**src/rtl/adder_entry_ctrl.sv**
```systemverilog
// Operand-entry sequencer: debounced "enter" button steps an FSM that captures A, then B,
// from the switch bus, performs one registered add with carry-out and drives display enables.
module adder_entry_ctrl #(
   parameter int WIDTH           = 8,
   parameter int DEBOUNCE_CYCLES = 4
) (
   input  logic             clk,
   input  logic             rst,
   input  logic [WIDTH-1:0] din,
   input  logic             enter_btn,
   input  logic             clear,
   output logic [WIDTH-1:0] a_q,
   output logic [WIDTH-1:0] b_q,
   output logic [WIDTH-1:0] sum_q,
   output logic             cout_q,
   output logic             result_valid,
   output logic [1:0]       state_o,
   output logic [2:0]       disp_en
);

   localparam int CW = $clog2(DEBOUNCE_CYCLES);

   typedef enum logic [1:0] {
      IDLE   = 2'd0,
      HAVE_A = 2'd1,
      ADD    = 2'd2,
      DONE   = 2'd3
   } state_t;

   state_t         state, state_d;
   logic           s1, s2, deb, deb_prev;
   logic [CW-1:0]  cnt;
   logic           press;
   logic [WIDTH-1:0] a_d, b_d, sum_d;
   logic           cout_d, rv_d;
   logic [WIDTH:0] add_w;

   // Two-flop synchronizer, then a level debouncer that only counts while s2 disagrees with deb.
   always_ff @(posedge clk or posedge rst) begin
      if (rst) begin
         s1       <= 1'b0;
         s2       <= 1'b0;
         deb      <= 1'b0;
         deb_prev <= 1'b0;
         cnt      <= '0;
      end else begin
         s1       <= enter_btn;
         s2       <= s1;
         deb_prev <= deb;
         if (s2 == deb) begin
            cnt <= '0;
         end else if (cnt == CW'(DEBOUNCE_CYCLES - 1)) begin
            deb <= s2;
            cnt <= '0;
         end else begin
            cnt <= cnt + CW'(1);
         end
      end
   end

   assign press = deb & ~deb_prev;
   assign add_w = {1'b0, a_q} + {1'b0, b_q};

   always_ff @(posedge clk or posedge rst) begin
      if (rst) begin
         state        <= IDLE;
         a_q          <= '0;
         b_q          <= '0;
         sum_q        <= '0;
         cout_q       <= 1'b0;
         result_valid <= 1'b0;
      end else begin
         state        <= state_d;
         a_q          <= a_d;
         b_q          <= b_d;
         sum_q        <= sum_d;
         cout_q       <= cout_d;
         result_valid <= rv_d;
      end
   end

   // Clear wins over any press and over the ADD step.
   always_comb begin
      state_d = state;
      a_d     = a_q;
      b_d     = b_q;
      sum_d   = sum_q;
      cout_d  = cout_q;
      rv_d    = 1'b0;
      if (clear) begin
         state_d = IDLE;
         a_d     = '0;
         b_d     = '0;
         sum_d   = '0;
         cout_d  = 1'b0;
      end else begin
         case (state)
            IDLE: begin
               if (press) begin
                  a_d     = din;
                  state_d = HAVE_A;
               end
            end
            HAVE_A: begin
               if (press) begin
                  b_d     = din;
                  state_d = ADD;
               end
            end
            ADD: begin
               sum_d   = add_w[WIDTH-1:0];
               cout_d  = add_w[WIDTH];
               rv_d    = 1'b1;
               state_d = DONE;
            end
            DONE: begin
               if (press) begin
                  a_d     = din;
                  b_d     = '0;
                  state_d = HAVE_A;
               end
            end
            default: state_d = IDLE;
         endcase
      end
   end

   always_comb begin
      disp_en = 3'b000;
      case (state)
         IDLE:    disp_en = 3'b000;
         HAVE_A:  disp_en = 3'b001;
         ADD:     disp_en = 3'b011;
         DONE:    disp_en = 3'b111;
         default: disp_en = 3'b000;
      endcase
   end

   assign state_o = state;

endmodule

```
**config.mk**
```make
export PLATFORM = asap7
export DESIGN_NAME = adder_entry_ctrl
export DESIGN_NICKNAME = d
export VERILOG_FILES = /design/src/rtl/adder_entry_ctrl.sv
export SDC_FILE = /design/constraint.sdc
export NUM_CORES = 1
export LEC_CHECK = 0
export BUFFER_PORTS_ARGS = -buffer_cell BUFx2_ASAP7_75t_R
export CORE_MARGIN = 1
export CORE_UTILIZATION = 30
export CORNER = WC
export CTS_CLUSTER_DIAMETER = 5
export DETAILED_ROUTE_END_ITERATION = 16
export PLACE_DENSITY = 0.5
export SLEW_MARGIN = 40
export SYNTH_ARGS = -nofsm -noshare
export SYNTH_HDL_FRONTEND = slang
export SYNTH_SLANG_ARGS = --single-unit
```
**constraint.sdc**
```tcl
# times in ps, capacitances in fF
create_clock -name clk -period 460 [get_ports clk]
set_input_delay 69 -clock clk [delete_from_list [all_inputs] [get_ports clk]]
set_output_delay 69 -clock clk [all_outputs]
set_load 1 [all_outputs]
```
**Word-level counts from Yosys, hierarchy flattened**

Index checks and enable logic that the tools add are counted.

- Output and inout port bits: 31
- Bits in registers: 34
- Word-level logic and storage cells: 53

- $add $sub $neg: 2
- Equal/unequal tests: 8
- Bitwise operators: 3
- Mux-type cells: 19
- Reductions and logical operators: 10

Operators with widths:

| operator | count |
|---|---|
| two-way mux 8 bit | 7 |
| one-hot mux 8 bit (2 select lines) | 1 |
| one-hot mux 3 bit (4 select lines) | 1 |
| two-way mux 2 bit | 5 |
| adder 8 x 8 -> 9 bit | 1 |
| == test 2 bit, second input constant | 3 |
| != test 3 bit, second input constant | 2 |
| one-hot mux 2 bit (3 select lines) | 1 |
| AND reduction 2 bit | 3 |
| nonzero test 2 bit | 3 |
| two-way mux 1 bit | 4 |
| != test 3 x 1 -> 1 bit, second input constant | 1 |
| AND reduction 3 bit | 1 |
| nonzero test 3 bit | 1 |
| adder 2 x 1 -> 2 bit, second input constant | 1 |
| == test 2 x 1 -> 1 bit, second input constant | 1 |
| zero test 2 bit | 1 |
| NOT 1 bit | 2 |
| OR reduction 2 bit | 1 |
| bitwise AND 1 bit | 1 |
| == test 1 bit | 1 |

**Logic depth before layout (Yosys ltp)**

Gate-level depths: netlist of run 1.

- Word-level depth: 5
- Depth in mapped cells: 8

**Worst setup path after synthesis of run 1**

No wires, ideal clock.

- Kind: flip-flop to flip-flop
- Start point: reg a_q[0]
- End point: reg sum_q[6]
- Cell stages (with the launch flop): 8
- Path slack: 32.3 ps
- Data required time: 426.7 ps
- Path buffers: 1
- Clock period less this slack: 427.7 ps
- Arrival time: 394.5 ps
- Cell sequence: DFFASRHQNx1 -> OR2x2 -> FAx1 -> MAJx2 -> AO221x1 -> AO21x1 -> AO32x1 -> BUFx2

- Word-level cells in the longest chain between the ends: 3

Ends and longest elaborated chain:

| item | RTL line | RTL |
|---|---|---|
| start: declaration | 12 | `output logic [WIDTH-1:0] a_q,` |
| start signal: assignment | 67 | `a_q <= '0;` |
| start signal: assignment | 74 | `a_q <= a_d;` |
| adder 8 x 8 -> 9 bit | 62 | `assign add_w = {1'b0, a_q} + {1'b0, b_q};` |
| two-way mux 8 bit | 97 | `case (state)` |
| two-way mux 8 bit | 90 | `if (clear) begin` |
| end signal: assignment | 76 | `sum_q <= sum_d;` |
| end: declaration | 14 | `output logic [WIDTH-1:0] sum_q,` |

No other way between the ends. The select of a mux whose other input is x is not followed.
A chain may end at the register's enable or synchronous reset.

**Worst setup path after layout of run 1**

- Start point: reg state[1], in the netlist state_o[1]
- End point: reg a_q[2]

- Word-level cells in the longest chain between the ends: 4
- Elaborated cells on any way between the ends: 5
- Classes of those cells: eq/ne: 1; reduce/logical: 4

Ends and longest elaborated chain:

| item | RTL line | RTL |
|---|---|---|
| start: declaration | 30 | `state_t state, state_d;` |
| start signal: assignment | 73 | `state <= state_d;` |
| == test 2 bit / zero test 2 bit (equally long branches) | 97 |  |
| OR reduction 2 bit (no source line) * | - |  |
| nonzero test 2 bit (no source line) * | - |  |
| AND reduction 2 bit (no source line) * | - |  |

Mark *: on every way between the ends. The rest lies on a longest branch, timed or not.

==> flow_summary.yaml, run 1 <==
final_layout:
  diodes: 0
  synthToLayoutAreaGrowth_pct: 24.5
  nets: 284
  design_area_um2: 34.9
  stdcell_count: 342
  drive_above_1_share_pct: 40.8
sta:
  min_period_ps: 408
  setup-tns-final_ps: 0
  rsz0062_at_grt: "false"
  setup-violations-final: 0
  fin_ws_ps: 51.8
  slew_viol_final: 0
  slew_headroom_pct: 49.7
  finalHoldViolations: 0
  fmax_ghz: 2.45
  tightest_slew_ps: 161
  finalCritPeriodShare_pct: 88.7
  fin_worst_skew_ps: 8.09
die:
  fp.dieH_um: 11.7
  rows: 35
  io_pins: 43
  initial_core_util_pct: 30.9
  die_w_um: 11.7
  die-area_um2: 136
  core_um2: 90.8
route:
  drt_iter0_drc: 29
  antenna_left: 0
  wl_m2_um: 221
  route.m3.wl_um: 234
  finalWirelength_um: 515
  dr.pass1.iters: 3
  drc_errors: 0
  routed-wl-m4_um: 38
  drt-vias-per-instance: 5.43
  vias: 1856
  wire_per_inst_um: 1.51
pwr:
  power_density_nw_per_um2: 7960
  leakage_nw: 347
  pwr-share-comb_pct: 50.8
  sw_frac_of_total_pct: 37.6
  p_clk_share_pct: 16.5
  ir_worst_vdd_v: 0.00203
  p_switching_mw: 0.105
  p_int_mw: 0.173
  pwr-share-seq_pct: 32.7
critical_path:
  critical_path_class: "reg2reg"
  setup.worst_path.start_class: "flip-flop"
  required_ps: 512
  r2r_slack_ps: 52
  cp_max_fo: 7
  endpoint_kind: "flip-flop"
  critPathArrivalTime_ps: 460
run:
  cap_viol_max_count: 0
global_route:
  grt.total_usage_pct: 4.92
  grt_pass1_wl_um: 856
  grt_pass1_vias: 1756
  grt_max_degree: 35
  grt_overflow: 0
place:
  hpwl_um: 419
  numPlacedInstances: 333
  postPlaceCellArea_um2: 34.0
  io_buffers: 42
  pre_cts_ws_ps: 58.5
  routabilityCongestion: 0.523
clock_tree:
  clkLatencyLatePin_ps: 77
  htreeDepth: 2
  cts-root-buf: "BUFx2"
  ctsLongestPathBuffers: 2
  postCtsHoldBufs: 1
  cts_buffers: 5
  clk_pin_slew_ps: 51
  post-cts-setup-buffers: 0
  cts_tree: "done"
  cts_resized: 0
  cts.sinks: 34
yosys:
  yosysWarnings: 1
  yosysSeqAreaShare_pct: 45.9
  postSynthCellCount: 194
  netlist-cell-type-count: 32
  syn_area_um2: 28.1
  ys_ff_latch: 34
  avgSynthCellArea_um2: 0.145
min_path:
  worstHoldPathType: "in2reg"
status:
  status: "completed"
## power groups by stage
stage / combinational (mW) / sequential, mW / clock, mW
3_5_place_dp: 0.142 / 0.0931 / 0
6_report: 0.141 / 0.0910 / 0.0458
4_1_cts: 0.143 / 0.0913 / 0.0469
5_1_grt: 0.151 / 0.0925 / 0.0492
2_1_floorplan: 0.119 / 0.0946 / 0
3_3_place_gp: 0.140 / 0.0928 / 0
## kinds of logic (layout without fill, tap and decap cells)
logic type               Yosys count  count (layout)  synth area share (%)
AO/OA/AOI/OAI                     42              42                  16.7
XOR/XNOR                          14              14                  8.00
adder cells (fa/ha/maj)            6               6                  3.06
buffers and inverters             49              94                  10.1
flip-flops                        34              34                  45.9
other                              1              34                 0.156
AND/OR/NAND/NOR                   48              48                  16.1
## layer usage
metal | global-route usage (%) | up-vias | share of wire, %
M4 | 2.04 | 25 | 7.4
M6 | 0 | 0 | 0
M7 | 0 | - | 0
M1 | - | 739 | -
M2 | 11.6 | 1015 | 43
M5 | 1.59 | 0 | 4.1
M3 | 8.99 | 77 | 45
## cell type report
type	count	area [um2]
Multi-Input combinational cell	110	12.3
Clock buffer	7	0.744
Clock inverter	1	0.0875
Sequential cell	34	12.9
Timing Repair Buffer	51	3.75
Inverter	35	1.63
Tap cell	70	2.04
Tie cell	34	1.49
Fill cell	474	55.9
## cell usage after synthesis
master       count  area, um2
BUFx2            8      0.583
AND2x2           7      0.612
AO22x1           6      0.787
INVx1           30       1.31
NAND3x1          2      0.321
NOR2x2           1      0.146
INVx2            5      0.292
XOR2x2           7       1.12
BUFx6f           2      0.292
AO21x1          12       1.05
DFFASRHQNx1     34       12.9
OR2x2            4      0.350
OR3x1            1     0.0875
OA211x2          9       1.05
FAx1             1      0.204
AO32x1           3      0.350
AOI21x1          1      0.117
TIEHIx1          1     0.0437
XNOR2x2          7       1.12
NOR2x1           6      0.525
OR4x1            1      0.102
AOI22x1          1      0.146
MAJx2            5      0.656
OAI22x1          1      0.146
AND3x1          10      0.875
OAI21x1          3      0.350
AO221x1          2      0.292
BUFx3            4      0.350
OA21x2           4      0.408
OR2x4            1      0.117
NAND2x2          1      0.146
NAND2x1         14       1.22
## critical path: stages, from the launching register on
cell	delay, ps
DFFASRHQNx1	135
NOR2x2	31
INVx1	17
AO21x1	50
BUFx3	46
BUFx3	41
NAND2x1	17
OA211x2	43
## state kept, by name, indices dropped and copies added, names as in the netlist, 2 cells and up
register	count
sum_q	8
state_o	2
a_q	8
cnt	2
b_q	8
## through the flow
step	power, mW	util (%)	hold slack (ps)
finish	0.278	38.5	9.00
global route	0.292	38.5	1.06
CTS	0.281	38.5	5.75
detailed placement	0.235	37.5	68.8
global placement	0.233	37.3	68.1
floorplan	0.214	-	50.1
## path summary, 6_finish.rpt
kind,from,endpoint,cells past startpoint
worst max-delay path,state_o[1],a_q[2],7
worst min-delay path,enter_btn,s1,2
worst max register to register,state_o[1],a_q[2],7
worst min register to register,s1,s2,1
max in group asynchronous,rst,b_q[6],2
min in group asynchronous,rst,result_valid,2
## layout by cell type, fill, tap and decap left out
cell type | synthesis | routed
NOR2x2 | 1 | 1
MAJx2 | 5 | 5
OA211x2 | 9 | 9
OR4x1 | 1 | 1
OA21x2 | 4 | 4
BUFx10 | 0 | 1
NOR2x1 | 6 | 6
INVx2 | 5 | 5
INVx1 | 30 | 29
BUFx8 | 0 | 1
BUFx2 | 8 | 54
NAND2x1 | 14 | 14
AO21x1 | 12 | 12
OR2x2 | 4 | 4
OR2x4 | 1 | 1
INVx4 | 0 | 1
XNOR2x2 | 7 | 7
DFFASRHQNx1 | 34 | 34
AOI22x1 | 1 | 1
FAx1 | 1 | 1
AOI21x1 | 1 | 1
AO32x1 | 3 | 3
AND3x1 | 10 | 10
AO221x1 | 2 | 2
BUFx3 | 4 | 2
OAI21x1 | 3 | 3
AO22x1 | 6 | 6
NAND2x2 | 1 | 1
AND2x2 | 7 | 7
OR3x1 | 1 | 1
TIEHIx1 | 1 | 34
NAND3x1 | 2 | 2
XOR2x2 | 7 | 7
OAI22x1 | 1 | 1
INVx3 | 0 | 1
Note: power is estimated with default switching activity, not from simulation.
==> inputs of run 2 (changes only) <==
--- a/config.mk
+++ b/config.mk
@@ -12,6 +12,7 @@
 export CTS_CLUSTER_DIAMETER = 5
 export DETAILED_ROUTE_END_ITERATION = 16
 export PLACE_DENSITY = 0.5
+export REMOVE_ABC_BUFFERS = 1
 export SLEW_MARGIN = 40
 export SYNTH_ARGS = -nofsm -noshare
 export SYNTH_HDL_FRONTEND = slang
==> run 2 against run 1 <==
Hold slack improved by 7.8 ps. Final area decreased by 1.1%. Die area stayed put. Critical path depth down 2. Global-route usage hardly changed. Count of clock-buffer cells in the layout fell by 2. Final cell count shrank 0.58%. Register-to-register slack better by 2 ps. Combinational power is essentially flat. Core utilization down 0.42 points. Via count grew 0.97%. Critical path type unchanged. Largest power group unchanged. Highest routed layer unchanged.
==> flow_summary.yaml, run 2 (synthesis results as in run 1) <==
critical_path:
  worstSetupStartpoint: "b_q[1]"
  cp_max_fo: 4
  worstRegToRegCells: 5
  reg2reg_to: "cout_q"
  r2r_slack_ps: 54
  critical_path_class: "reg2reg"
  crit_end: "cout_q"
  endpoint_kind: "flip-flop"
  setup.worst_path.start_class: "flip-flop"
  required_ps: 513
  rr_startpoint: "b_q[1]"
  critPathArrivalTime_ps: 459
die:
  initial_core_util_pct: 30.9
  core_um2: 90.8
  fp.dieH_um: 11.7
  die_w_um: 11.7
  rows: 35
  die-area_um2: 136
  io_pins: 43
clock_tree:
  post-cts-setup-buffers: 0
  cts.sinks: 34
  htreeDepth: 2
  cts_buffers: 5
  cts-root-buf: "BUFx2"
  clk_pin_slew_ps: 61
  cts_tree: "done"
  ctsLongestPathBuffers: 2
  cts_resized: 0
  clkLatencyLatePin_ps: 81
sta:
  setup-violations-final: 0
  slew_viol_final: 0
  slew_headroom_pct: 51.1
  min_period_ps: 406
  fin_ws_ps: 54.3
  fin_worst_skew_ps: 11.3
  tightest_slew_ps: 156
  finalCritPeriodShare_pct: 88.2
  rsz0062_at_grt: "false"
  holdWs_ps: 16.8
  fmax_ghz: 2.46
  setup-tns-final_ps: 0
  finalHoldViolations: 0
route:
  routed-wl-m4_um: 41
  drt-vias-per-instance: 5.51
  dr.pass1.iters: 3
  drc_errors: 0
  vias: 1874
  finalWirelength_um: 529
  drt_iter0_drc: 33
  wire_per_inst_um: 1.56
  highest_layer: "M5"
  antenna_left: 0
  wl_m2_um: 222
  route.m3.wl_um: 238
final_layout:
  drive_above_1_share_pct: 40.7
  stdcell_count: 340
  multi_input_area_um2: 12.3
  final_cell_mix: "BUFx2 (54), DFFASRHQNx1 (34), TIEHIx1 (34)"
  nets: 282
  seq_area_um2: 12.9
  fill_cells: 483
  synthToLayoutAreaGrowth_pct: 23.1
  diodes: 0
  reg.largest.list: "a_q x8, b_q x8, sum_q x8"
  layout_commonest_cell: "BUFx2"
pwr:
  power_density_nw_per_um2: 7720
  finalPower_mw: 0.267
  leakage_nw: 339
  ir_worst_vdd_v: 0.00149
place:
  routabilityCongestion: 0.526
  numPlacedInstances: 330
  hpwl_um: 416
  io_buffers: 42
  pre_cts_ws_ps: 64.0
global_route:
  grt_pass1_vias: 1750
  grt.total_usage_pct: 4.96
  grt_overflow: 0
  grt_max_degree: 35
  grt_pass1_wl_um: 846
min_path:
  worstHoldPathType: "in2async"
run:
  cap_viol_max_count: 0
status:
  status: "completed"
-- run 2: how the worst min path moves through the flow --
stage,endpoint,slack [ps]
floorplan,s1,50
global placement,s2,68
detailed placement,s2,68
CTS,cnt[0],16
global route,cnt[0],16
finish,s1,17
-- run 2: timing repair --
| action | CTS | global route |
|---|---|---|
| hold endpoints to repair | 1 | 0 |
| setup endpoints to repair | 0 | 0 |
| hold buffers | 2 | 0 |
-- run 2: metal layers --
layer	up-vias	global-route usage (%)
M1	735	-
M2	1015	11.2
M3	96	9.22
M4	28	1.98
M5	0	1.96
M6	0	0
M7	-	0
-- run 2: layout make-up --
cell class                 count  share of cell area (%)
tap                           70                    5.91
inverter                      35                    4.73
clock inverter                 3                   0.717
tie                           34                    4.30
clock buffer                   5                    1.05
multi-input combinational    110                    35.7
timing repair buffer          49                    10.3
sequential                    34                    37.3
-- run 2: per-stage QoR --
step | util [%] | cell area, um2
final | 38.0 | 34.6
after detailed placement | 37.2 | 33.8
after CTS | 38.0 | 34.6
after global placement | 37.2 | 33.8
after floorplan | - | 28.3
after global routing | 38.0 | 34.6
-- run 2: worst max-delay path: stages, from the launching register on --
cell and delay (ps):
DFFASRHQNx1 132, FAx1 70, MAJx2 54, AO221x1 52
AO32x1 43, AND2x2 29
-- run 2: report_power, final --
| part | internal (mW) | switching, mW |
|---|---|---|
| Clock | 0.0114 | 0.0258 |
| Sequential | 0.0745 | 0.0173 |
| Combinational | 0.0737 | 0.0636 |
